==> src/rtl/y86_pkg.sv <==
// Shared Y86-64 definitions for the PC sequencer: instruction codes, status
// encodings, sequencer states and the memory-operation decode.
package y86_pkg;

    typedef enum logic [3:0] {
        IHALT   = 4'h0,
        INOP    = 4'h1,
        IRRMOVQ = 4'h2,
        IIRMOVQ = 4'h3,
        IRMMOVQ = 4'h4,
        IMRMOVQ = 4'h5,
        IOPQ    = 4'h6,
        IJXX    = 4'h7,
        ICALL   = 4'h8,
        IRET    = 4'h9,
        IPUSHQ  = 4'hA,
        IPOPQ   = 4'hB
    } icode_e;

    typedef enum logic [1:0] {
        SAOK = 2'd0,
        SHLT = 2'd1,
        SADR = 2'd2,
        SINS = 2'd3
    } stat_e;

    // Encodings 0..4 double as the stage_en bit index.
    typedef enum logic [2:0] {
        StFetch     = 3'd0,
        StDecode    = 3'd1,
        StExecute   = 3'd2,
        StMemory    = 3'd3,
        StWriteback = 3'd4,
        StPcUpdate  = 3'd5,
        StHalted    = 3'd6
    } state_e;

    function automatic logic is_mem_op(input logic [3:0] icode);
        return icode inside {IRMMOVQ, IMRMOVQ, ICALL, IRET, IPUSHQ, IPOPQ};
    endfunction

endpackage

==> src/rtl/pc_select.sv <==
// Next-PC selection: call and taken jump go to valC, return to valM,
// everything else falls through to valP.
module pc_select
    import y86_pkg::*;
(
    input  logic [3:0]  icode,
    input  logic        cnd,
    input  logic [63:0] valC,
    input  logic [63:0] valP,
    input  logic [63:0] valM,
    output logic [63:0] new_pc
);

    always_comb begin
        new_pc = valP;
        if (icode == ICALL || (icode == IJXX && cnd)) begin
            new_pc = valC;
        end else if (icode == IRET) begin
            new_pc = valM;
        end
    end

endmodule

==> src/rtl/pc_sequencer.sv <==
// Multi-cycle Y86-64 sequencer: steps the five stages plus a PC-update cycle.
// Define IMEM_BOUNDS_CHECK_EN to halt with ADR when fetching at PC >= IMEM_LIMIT.
module pc_sequencer
    import y86_pkg::*;
#(
    parameter logic [63:0] START_PC   = 64'h0,
    parameter logic [63:0] IMEM_LIMIT = 64'd512
) (
    input  logic        clk,
    input  logic        reset,
    input  logic        run,
    input  logic [3:0]  icode,
    input  logic        instr_valid,
    input  logic        cnd,
    input  logic [63:0] valC,
    input  logic [63:0] valP,
    input  logic [63:0] valM,
    input  logic        mem_ack,
    input  logic        dmem_error,
    output logic [63:0] PC,
    output logic [4:0]  stage_en,
    output logic        mem_req,
    output logic [1:0]  stat,
    output logic        halted,
    output logic [31:0] instr_count
);

    state_e      state_q, state_d;
    stat_e       stat_q, stat_d;
    logic [63:0] pc_q, pc_d;
    logic [31:0] count_q, count_d;
    logic [3:0]  icode_q, icode_d;
    logic [63:0] new_pc;

    pc_select u_pc_select (
        .icode  (icode_q),
        .cnd    (cnd),
        .valC   (valC),
        .valP   (valP),
        .valM   (valM),
        .new_pc (new_pc)
    );

`ifndef IMEM_BOUNDS_CHECK_EN
    logic unused_imem_limit;
    assign unused_imem_limit = ^IMEM_LIMIT;
`endif

    // run=0 leaves every *_d at its *_q, which freezes the machine.
    always_comb begin
        state_d = state_q;
        stat_d  = stat_q;
        pc_d    = pc_q;
        count_d = count_q;
        icode_d = icode_q;
        if (run) begin
            unique case (state_q)
                StFetch: begin
                    icode_d = icode;
`ifdef IMEM_BOUNDS_CHECK_EN
                    if (pc_q >= IMEM_LIMIT) begin
                        stat_d  = SADR;
                        state_d = StHalted;
                    end else
`endif
                    if (!instr_valid) begin
                        stat_d  = SINS;
                        state_d = StHalted;
                    end else if (icode == IHALT) begin
                        stat_d  = SHLT;
                        state_d = StHalted;
                        count_d = count_q + 32'd1;
                    end else begin
                        state_d = StDecode;
                    end
                end
                StDecode:  state_d = StExecute;
                StExecute: state_d = StMemory;
                StMemory: begin
                    if (!is_mem_op(icode_q)) begin
                        state_d = StWriteback;
                    end else if (mem_ack) begin
                        if (dmem_error) begin
                            stat_d  = SADR;
                            state_d = StHalted;
                        end else begin
                            state_d = StWriteback;
                        end
                    end
                end
                StWriteback: state_d = StPcUpdate;
                StPcUpdate: begin
                    pc_d    = new_pc;
                    count_d = count_q + 32'd1;
                    state_d = StFetch;
                end
                default: state_d = state_q;
            endcase
        end
    end

    always_ff @(posedge clk or posedge reset) begin
        if (reset) begin
            state_q <= StFetch;
            stat_q  <= SAOK;
            pc_q    <= START_PC;
            count_q <= '0;
            icode_q <= '0;
        end else begin
            state_q <= state_d;
            stat_q  <= stat_d;
            pc_q    <= pc_d;
            count_q <= count_d;
            icode_q <= icode_d;
        end
    end

    always_comb begin
        stage_en = '0;
        if (run) begin
            unique case (state_q)
                StFetch:     stage_en = 5'b00001;
                StDecode:    stage_en = 5'b00010;
                StExecute:   stage_en = 5'b00100;
                StMemory:    stage_en = 5'b01000;
                StWriteback: stage_en = 5'b10000;
                default:     stage_en = '0;
            endcase
        end
    end

    assign mem_req     = (state_q == StMemory) && is_mem_op(icode_q);
    assign halted      = (state_q == StHalted);
    assign PC          = pc_q;
    assign stat        = stat_q;
    assign instr_count = count_q;

endmodule
==> config.mk <==
export PLATFORM = ihp-sg13g2
export DESIGN_NAME = pc_sequencer
export DESIGN_NICKNAME = d
export VERILOG_FILES = /design/src/rtl/y86_pkg.sv /design/src/rtl/pc_select.sv /design/src/rtl/pc_sequencer.sv
export SDC_FILE = /design/constraint.sdc
export NUM_CORES = 1
export LEC_CHECK = 0
export BUFFER_PORTS_ARGS = -buffer_cell sg13g2_buf_4
export CAP_MARGIN = 15
export CORE_MARGIN = 20
export CORE_UTILIZATION = 45
export CTS_BUF_LIST = sg13g2_buf_16
export DETAILED_ROUTE_END_ITERATION = 10
export GPL_TIMING_DRIVEN = 0
export HOLD_SLACK_MARGIN = 0.08
export PLACE_DENSITY = 0.82
export SLEW_MARGIN = 30
export SYNTH_ARGS = -nofsm -noshare
export SYNTH_HDL_FRONTEND = slang
export SYNTH_SLANG_ARGS = --single-unit
==> constraint.sdc <==
create_clock -name clk -period 4.55 [get_ports clk]
set_input_delay 0.2275 -clock clk [delete_from_list [all_inputs] [get_ports clk]]
set_output_delay 0.2275 -clock clk [all_outputs]
set_load 0.01 [all_outputs]
==> results.md, run 1 <==
- Tightest Pin Transition: 283 ps
- CP arrival: 1870 ps
- Top cells by area, synth: dfrbpq_1, mux2_1, xnor2_1
- R2R cell count: 9
- CTS resizes: 0
- Number of global-route vias before repair: 5496
- Final wirelength: 29500 um
- Pins over their fanout limit: 1
- Synth Instances: 488
- Final setup viols: 0
- H-tree Lvls: 4
- Tmin final: 1780 ps
- R2r endpoint: PC[39]
- Startpoint Class: flop
- Longest Clk Path Bufs: 2
- CP startpoint: state_q[0]
- CP max FO: 8
- Post-layout total power: 4170 uW
- # rows: 40
- Top post-synthesis cells by count: mux2_1, dfrbpq_1, nor3_1, buf_2, nand2_1
- Hold path start: icode[3]
- Worst-path clk slew: 30 ps
- Cell taking the most area after synthesis: dfrbpq_1
- Crit path capture type: flop
- Root buf cell: buf_16
- Worst Hold Depth: 2
- Synth top area share: 48.2%
- Largest net degree at the start of global routing: 17
- TritonCTS clock tree: built
- Drt drc: 0
- Setup TNS: 0 ps
- Register-to-register setup slack: 2770 ps
- Max-slew violations: 0
- Reg2Reg Launch Point: state_q[0]
- PwrDens: 257 nW/um^2
- Synth cell types: 32
- DR vias: 4959
- Hold worst-path end: icode_q[3]
- Port Buffer Count: 306
- Util after Layout: 70.0%
- Initial antenna violation count: 0
- Worst Skew: 9.22 ps
- Sequential-to-total area share from yosys stat: 48.2%
- Core area: 23200 um^2
- Die width: 194 um
- Boundary Pins: 308
- Share of cells above drive strength 1: 41.3%
- GRT Resource Usage Total: 10.4%
- Slew HR: 88.7%
- CTS Hold Bufs: 0
- WP data required: 4640 ps
- Failing checks: fanout limit
- Area of the mapped netlist: 10700 um^2
- Hold crit path type: input port to flop
- Max VDD drop: 5.54 mV
- Clock sinks: 105
- DR iter-0 viols: 215
- Die Height: 194 um
- Die area: 37600 um^2
- Wirelength per Cell: 34.1 um
- Ys flop type: dfrbpq_1
- Diode count: 0
- First-pass GRT wire length: 42700 um
- RSZ-0062 raised after global routing: false
- Gpl congestion: 0.657
- Number of setup buffers added after CTS: 0
- Hold Violations, Final: 0
- Most common cell in the netlist: mux2_1
- # nets final: 1062
- Status: finished, violations left
- Pre-antenna DRT Iters: 4
- Detailed placer's ending HPWL: 25300 um
- Syn nets: 691
- Clock Latency Late Sink: 220 ps
- Critical path class: flop to flop
- CTS buffer count: 17
- Avg Cell Area, Syn: 21.9 um^2
- Leak: 0.607 uW
- Routed Antenna Nets: 0
- GRT overflow: 0
- Crit share post-route: 39.1%
- Ys Warns: 1
- Synthesis-stage register bit count: 105
- Taps Inserted: 0
- Fmax: 562 MHz
- Max-cap violations: 0
- Vias per cell: 5.74
- Initial Util: 45.9%
- Area grow syn2layout: 52.4%
## routing by layer
metal   vias to the layer above  wire [um]  global-route usage, %  share of wire [%]
Metal4                        0        615                 0.0120                2.1
Metal2                     2276      15100                   24.8                 51
Metal1                     2576          -                      -                  -
Metal5                        -          0                      0                  0
Metal3                      107      13800                   17.5                 47
## cell usage in the layout (no fill, tap or decap), types with 2 or more instances in the layout
master    count
or2_1         2
a21o_1        2
nor4_1        3
and4_1        2
nand3_1      12
a21oi_1       4
nor4_2        2
or4_1         2
nand4_1       8
a221oi_1      2
mux2_1      198
xor2_1       15
nor3_1       25
nand2_1      19
nor2_1        4
buf_2        24
nor2b_1       5
nand2b_2      2
buf_1        50
nand2b_1      3
dfrbpq_1    105
inv_1        21
xnor2_1      17
buf_16       18
buf_4       309
o21ai_1       4
## critical path, stage by stage (launching register included)
cell      delay [ps]
dfrbpq_1         180
buf_4            100
buf_1            150
nand2_1          160
nor3_1           120
buf_2            130
buf_1            200
buf_2            160
buf_1            240
mux2_1           220
## state kept, by name (all words and copies together), names as in the netlist
name	flops
icode_q	4
state_q	3
stat	2
PC	64
instr_count	32
## where the power goes
part           internal, uW  switching (uW)  total (uW)
registers              1730             145        1870
logic                   937             558        1500
clock network           544             263         807
## kinds of logic (layout without fill, tap and decap cells)
kind of cell / Yosys count / count (layout) / share of synthesized area [%]
mux: 198 / 198 / 33.7
flops: 105 / 105 / 48.2
simple gates: 94 / 94 / 8.46
buf+inv: 47 / 423 / 4.08
xor+xnor: 32 / 32 / 4.36
compound gates: 12 / 12 / 1.19
## how the worst max path moves through the flow
stage                                  to  slack [ps]
final                              PC[39]        2770
after global routing               PC[33]        2640
after CTS                          PC[35]        2760
after detailed placement           PC[39]        2730
after global placement    instr_count[13]        1640
after floorplan                     PC[0]        2310
## layout make-up
| class | instances | area [um^2] |
|---|---|---|
| buffer | 33 | 359 |
| clock buffer | 17 | 771 |
| clock inverter | 7 | 38.1 |
| fill | 976 | 6970 |
| inverter | 14 | 76.2 |
| multi-input combinational | 336 | 5090 |
| sequential | 105 | 5140 |
| timing repair buffer | 352 | 4780 |
## per-stage QoR
stage | instance area, um^2 | setup WS, ps | hold slack (ps) | instances
6_report | 16200 | 2770 | 215 | 864
5_1_grt | 16200 | 2640 | 180 | 864
4_1_cts | 16200 | 2760 | 204 | 863
3_5_place_dp | 15400 | 2730 | 276 | 839
3_3_place_gp | 15100 | 1640 | 273 | 794
2_1_floorplan | 10700 | 2310 | 281 | 488
(Power assumes the default switching activity.)
==> run 2, diff against run 1 <==
- clock period: 4.55 -> 1.7 ns (I/O delays scaled with it)
==> run 2 against run 1 <==
Against the previous run:
- combinational power grew to 2.7 times the previous value
- clock-buffer cell count stayed put
- setup slack worse by 2700 ps
- design area is 1.1% higher
- critical path type unchanged
- die area stayed put
- the flow still finishes with violations (fanout limit)
- total power grew to 2.7 times the previous value
- largest cell class is now buffers
==> results.md, run 2 (synthesis gave the netlist of run 1 again) <==
- Status: finished, violations left
- Failing checks: fanout limit
- Taps Inserted: 0 (unchanged)
- Tmin final: 1620 ps (-161 ps)
- Worst Skew: 8.78 ps (-0.438 ps)
- Cell breakdown of the critical path: nand3_1, or4_1, or4_1, buf_2, buf_4, buf_1, nor3_1, xor2_1
- Final wirelength: 30100 um (+1.9%)
- CTS buffer count: 17 (unchanged)
- Fmax: 618 MHz (+10%)
- Detailed placer's ending HPWL: 25700 um (+1.6%)
- GRT overflow: 0 (unchanged)
- Worst-path clk slew: 30 ps (about the same)
- H-tree Lvls: 4 (unchanged)
- Placed cells: 840 (+0.12%)
- Buf/Inv on CP: 3 (-3)
- RSZ-0062 raised after global routing: true
- PwrDens: 686 nW/um^2 (+170%)
- Util after Layout: 70.7% (+0.75 points)
- Hold crit path type: input port to flop
- Most frequent cells in the layout: buf_4, mux2_1, dfrbpq_1
- Die Height: 194 um (unchanged)
- Die area: 37600 um^2 (unchanged)
- Startpoint Class: flop
- Clock Latency Late Sink: 220 ps (about the same)
- CP max FO: 8 (unchanged)
- Gpl congestion: 0.687 (+4.6%)
- Most used cell, CP: or4_1
- Crit share post-route: 95.1% (+56 points)
- Vias per cell: 5.73 (about the same)
- Share of cells above drive strength 1: 43.7% (+2.4 points)
- Drt drc: 0 (unchanged)
- Critical path class: flop to flop
- Final setup viols: 0 (unchanged)
- Area grow syn2layout: 54.0%
- DR vias: 4995 (+0.73%)
- Port Buffer Count: 306 (unchanged)
- Crit path capture type: flop
- CP arrival: 1710 ps (-160 ps)
- Initial antenna violation count: 0 (unchanged)
- CP max stage cell: or4_1
- Routed Antenna Nets: 0 (unchanged)
- Gate family responsible for the most delay along the worst path: simple AND/OR/NAND/NOR gates
- WP data required: 1790 ps (-2850 ps)
- Die width: 194 um (unchanged)
- Longest Clk Path Bufs: 2 (unchanged)
- Clock sinks: 105 (unchanged)
- # nets final: 1069 (+0.66%)
- Leak: 0.602 uW (-0.73%)
- Max VDD drop: 9.81 mV (+77%)
- First-pass GRT wire length: 43300 um (+1.5%)
- Pre-antenna DRT Iters: 4 (unchanged)
- # rows: 40 (unchanged)
- Wirelength per Cell: 34.5 um (+1.1%)
- Max-cap violations: 0 (unchanged)
- Non-filler cells, final: 871 (+0.81%)
- Tightest Pin Transition: 234 ps (-49.0 ps)
- Hold Violations, Final: 0 (unchanged)
- Worst path max stage delay: 250 ps (about the same)
- Root buf cell: buf_16
- DR iter-0 viols: 292 (+36%)
- Max-slew violations: 0 (unchanged)
- Pins over their fanout limit: 1 (unchanged)
- Largest register FFs: 64 (unchanged)
- Core area: 23200 um^2 (unchanged)
- Largest net degree at the start of global routing: 17 (unchanged)
- Number of global-route vias before repair: 5507 (+0.20%)
- Diode count: 0 (unchanged)
- Slew HR: 90.7% (+2.0 points)
- Boundary Pins: 308 (unchanged)
- TritonCTS clock tree: built
- GRT Resource Usage Total: 10.7% (+0.26 points)
- Initial Util: 45.9% (unchanged)
- Commonest non-fill, non-tap cell in the layout: buf_4
## run 2: cell count changes in the layout (fill, tap and decap cells not counted)
cell	change
dlygate4sd3_1	+5
nor3_2	+3
nand2_2	+1
inv_2	+2
buf_1	-16
buf_4	+3
inv_1	-2
nand2_1	-1
nor3_1	-3
buf_2	+15
## run 2: per-layer routing
layer	vias to the layer above	routed length (um)	GRT usage [%]
Metal1	2590	-	-
Metal2	2298	15900	26.7
Metal3	107	13500	17.0
Metal4	0	656	0
Metal5	-	0	0
## run 2: layout make-up
class / instances / area [um^2]
Multi-Input combinational cell: 336 / 5110
Sequential cell: 105 / 5140
Inverter: 14 / 79.8
Fill cell: 964 / 6800
Clock inverter: 7 / 38.1
Buffer: 33 / 359
Clock buffer: 17 / 771
Timing Repair Buffer: 359 / 4920
## run 2: report_power, final
part | internal [uW] | switching (uW)
logic | 2550 | 1520
clock network | 1450 | 706
registers | 4620 | 402
total | 8630 | 2630
## run 2: path summary, 6_finish.rpt
| path | startpoint | endpoint | slack [ps] | cells after the start |
|---|---|---|---|---|
| setup reg to reg | instr_count[3] | instr_count[20] | 80 | 8 |
| min in group asynchronous | reset | icode_q[3] | 370 | 4 |
| hold / removal | instr_valid | stat[1] | 120 | 3 |
| max in group asynchronous | reset | PC[38] | 720 | 7 |
| setup / recovery | instr_count[3] | instr_count[20] | 80 | 8 |
| hold reg to reg | instr_count[31] | instr_count[31] | 290 | 1 |
## run 2: stage by stage
| step | hold WS [ps] | setup WS, ps | TNS [ps] | total power (uW) | cell area, um^2 |
|---|---|---|---|---|---|
| after floorplan | 216 | 431 | 0 | 7110 | 10700 |
| after global placement | 271 | 86.7 | 0 | 8880 | 15100 |
| after detailed placement | 275 | -168 | -4380 | 9110 | 15400 |
| after CTS | 93.9 | 0.356 | 0 | 11300 | 16300 |
| after global routing | 104 | -8.32 | -14.7 | 11700 | 16400 |
| final | 116 | 82.5 | 0 | 11300 | 16400 |
## run 2: worst min-delay path, delay by kind of cell
family / cells / cell delay, ps
mux: 1 / 90
buf+inv: 1 / 60
simple gates: 1 / 40
## run 2: timing repair
action | 4_1_cts | 5_1_grt
setup endpoints to repair | 51 | 58
resized for setup | 5 | 21
setup buffers | 0 | 1
pin swaps | 0 | 1
hold endpoints to repair | 5 | 0
hold buffers | 5 | 0
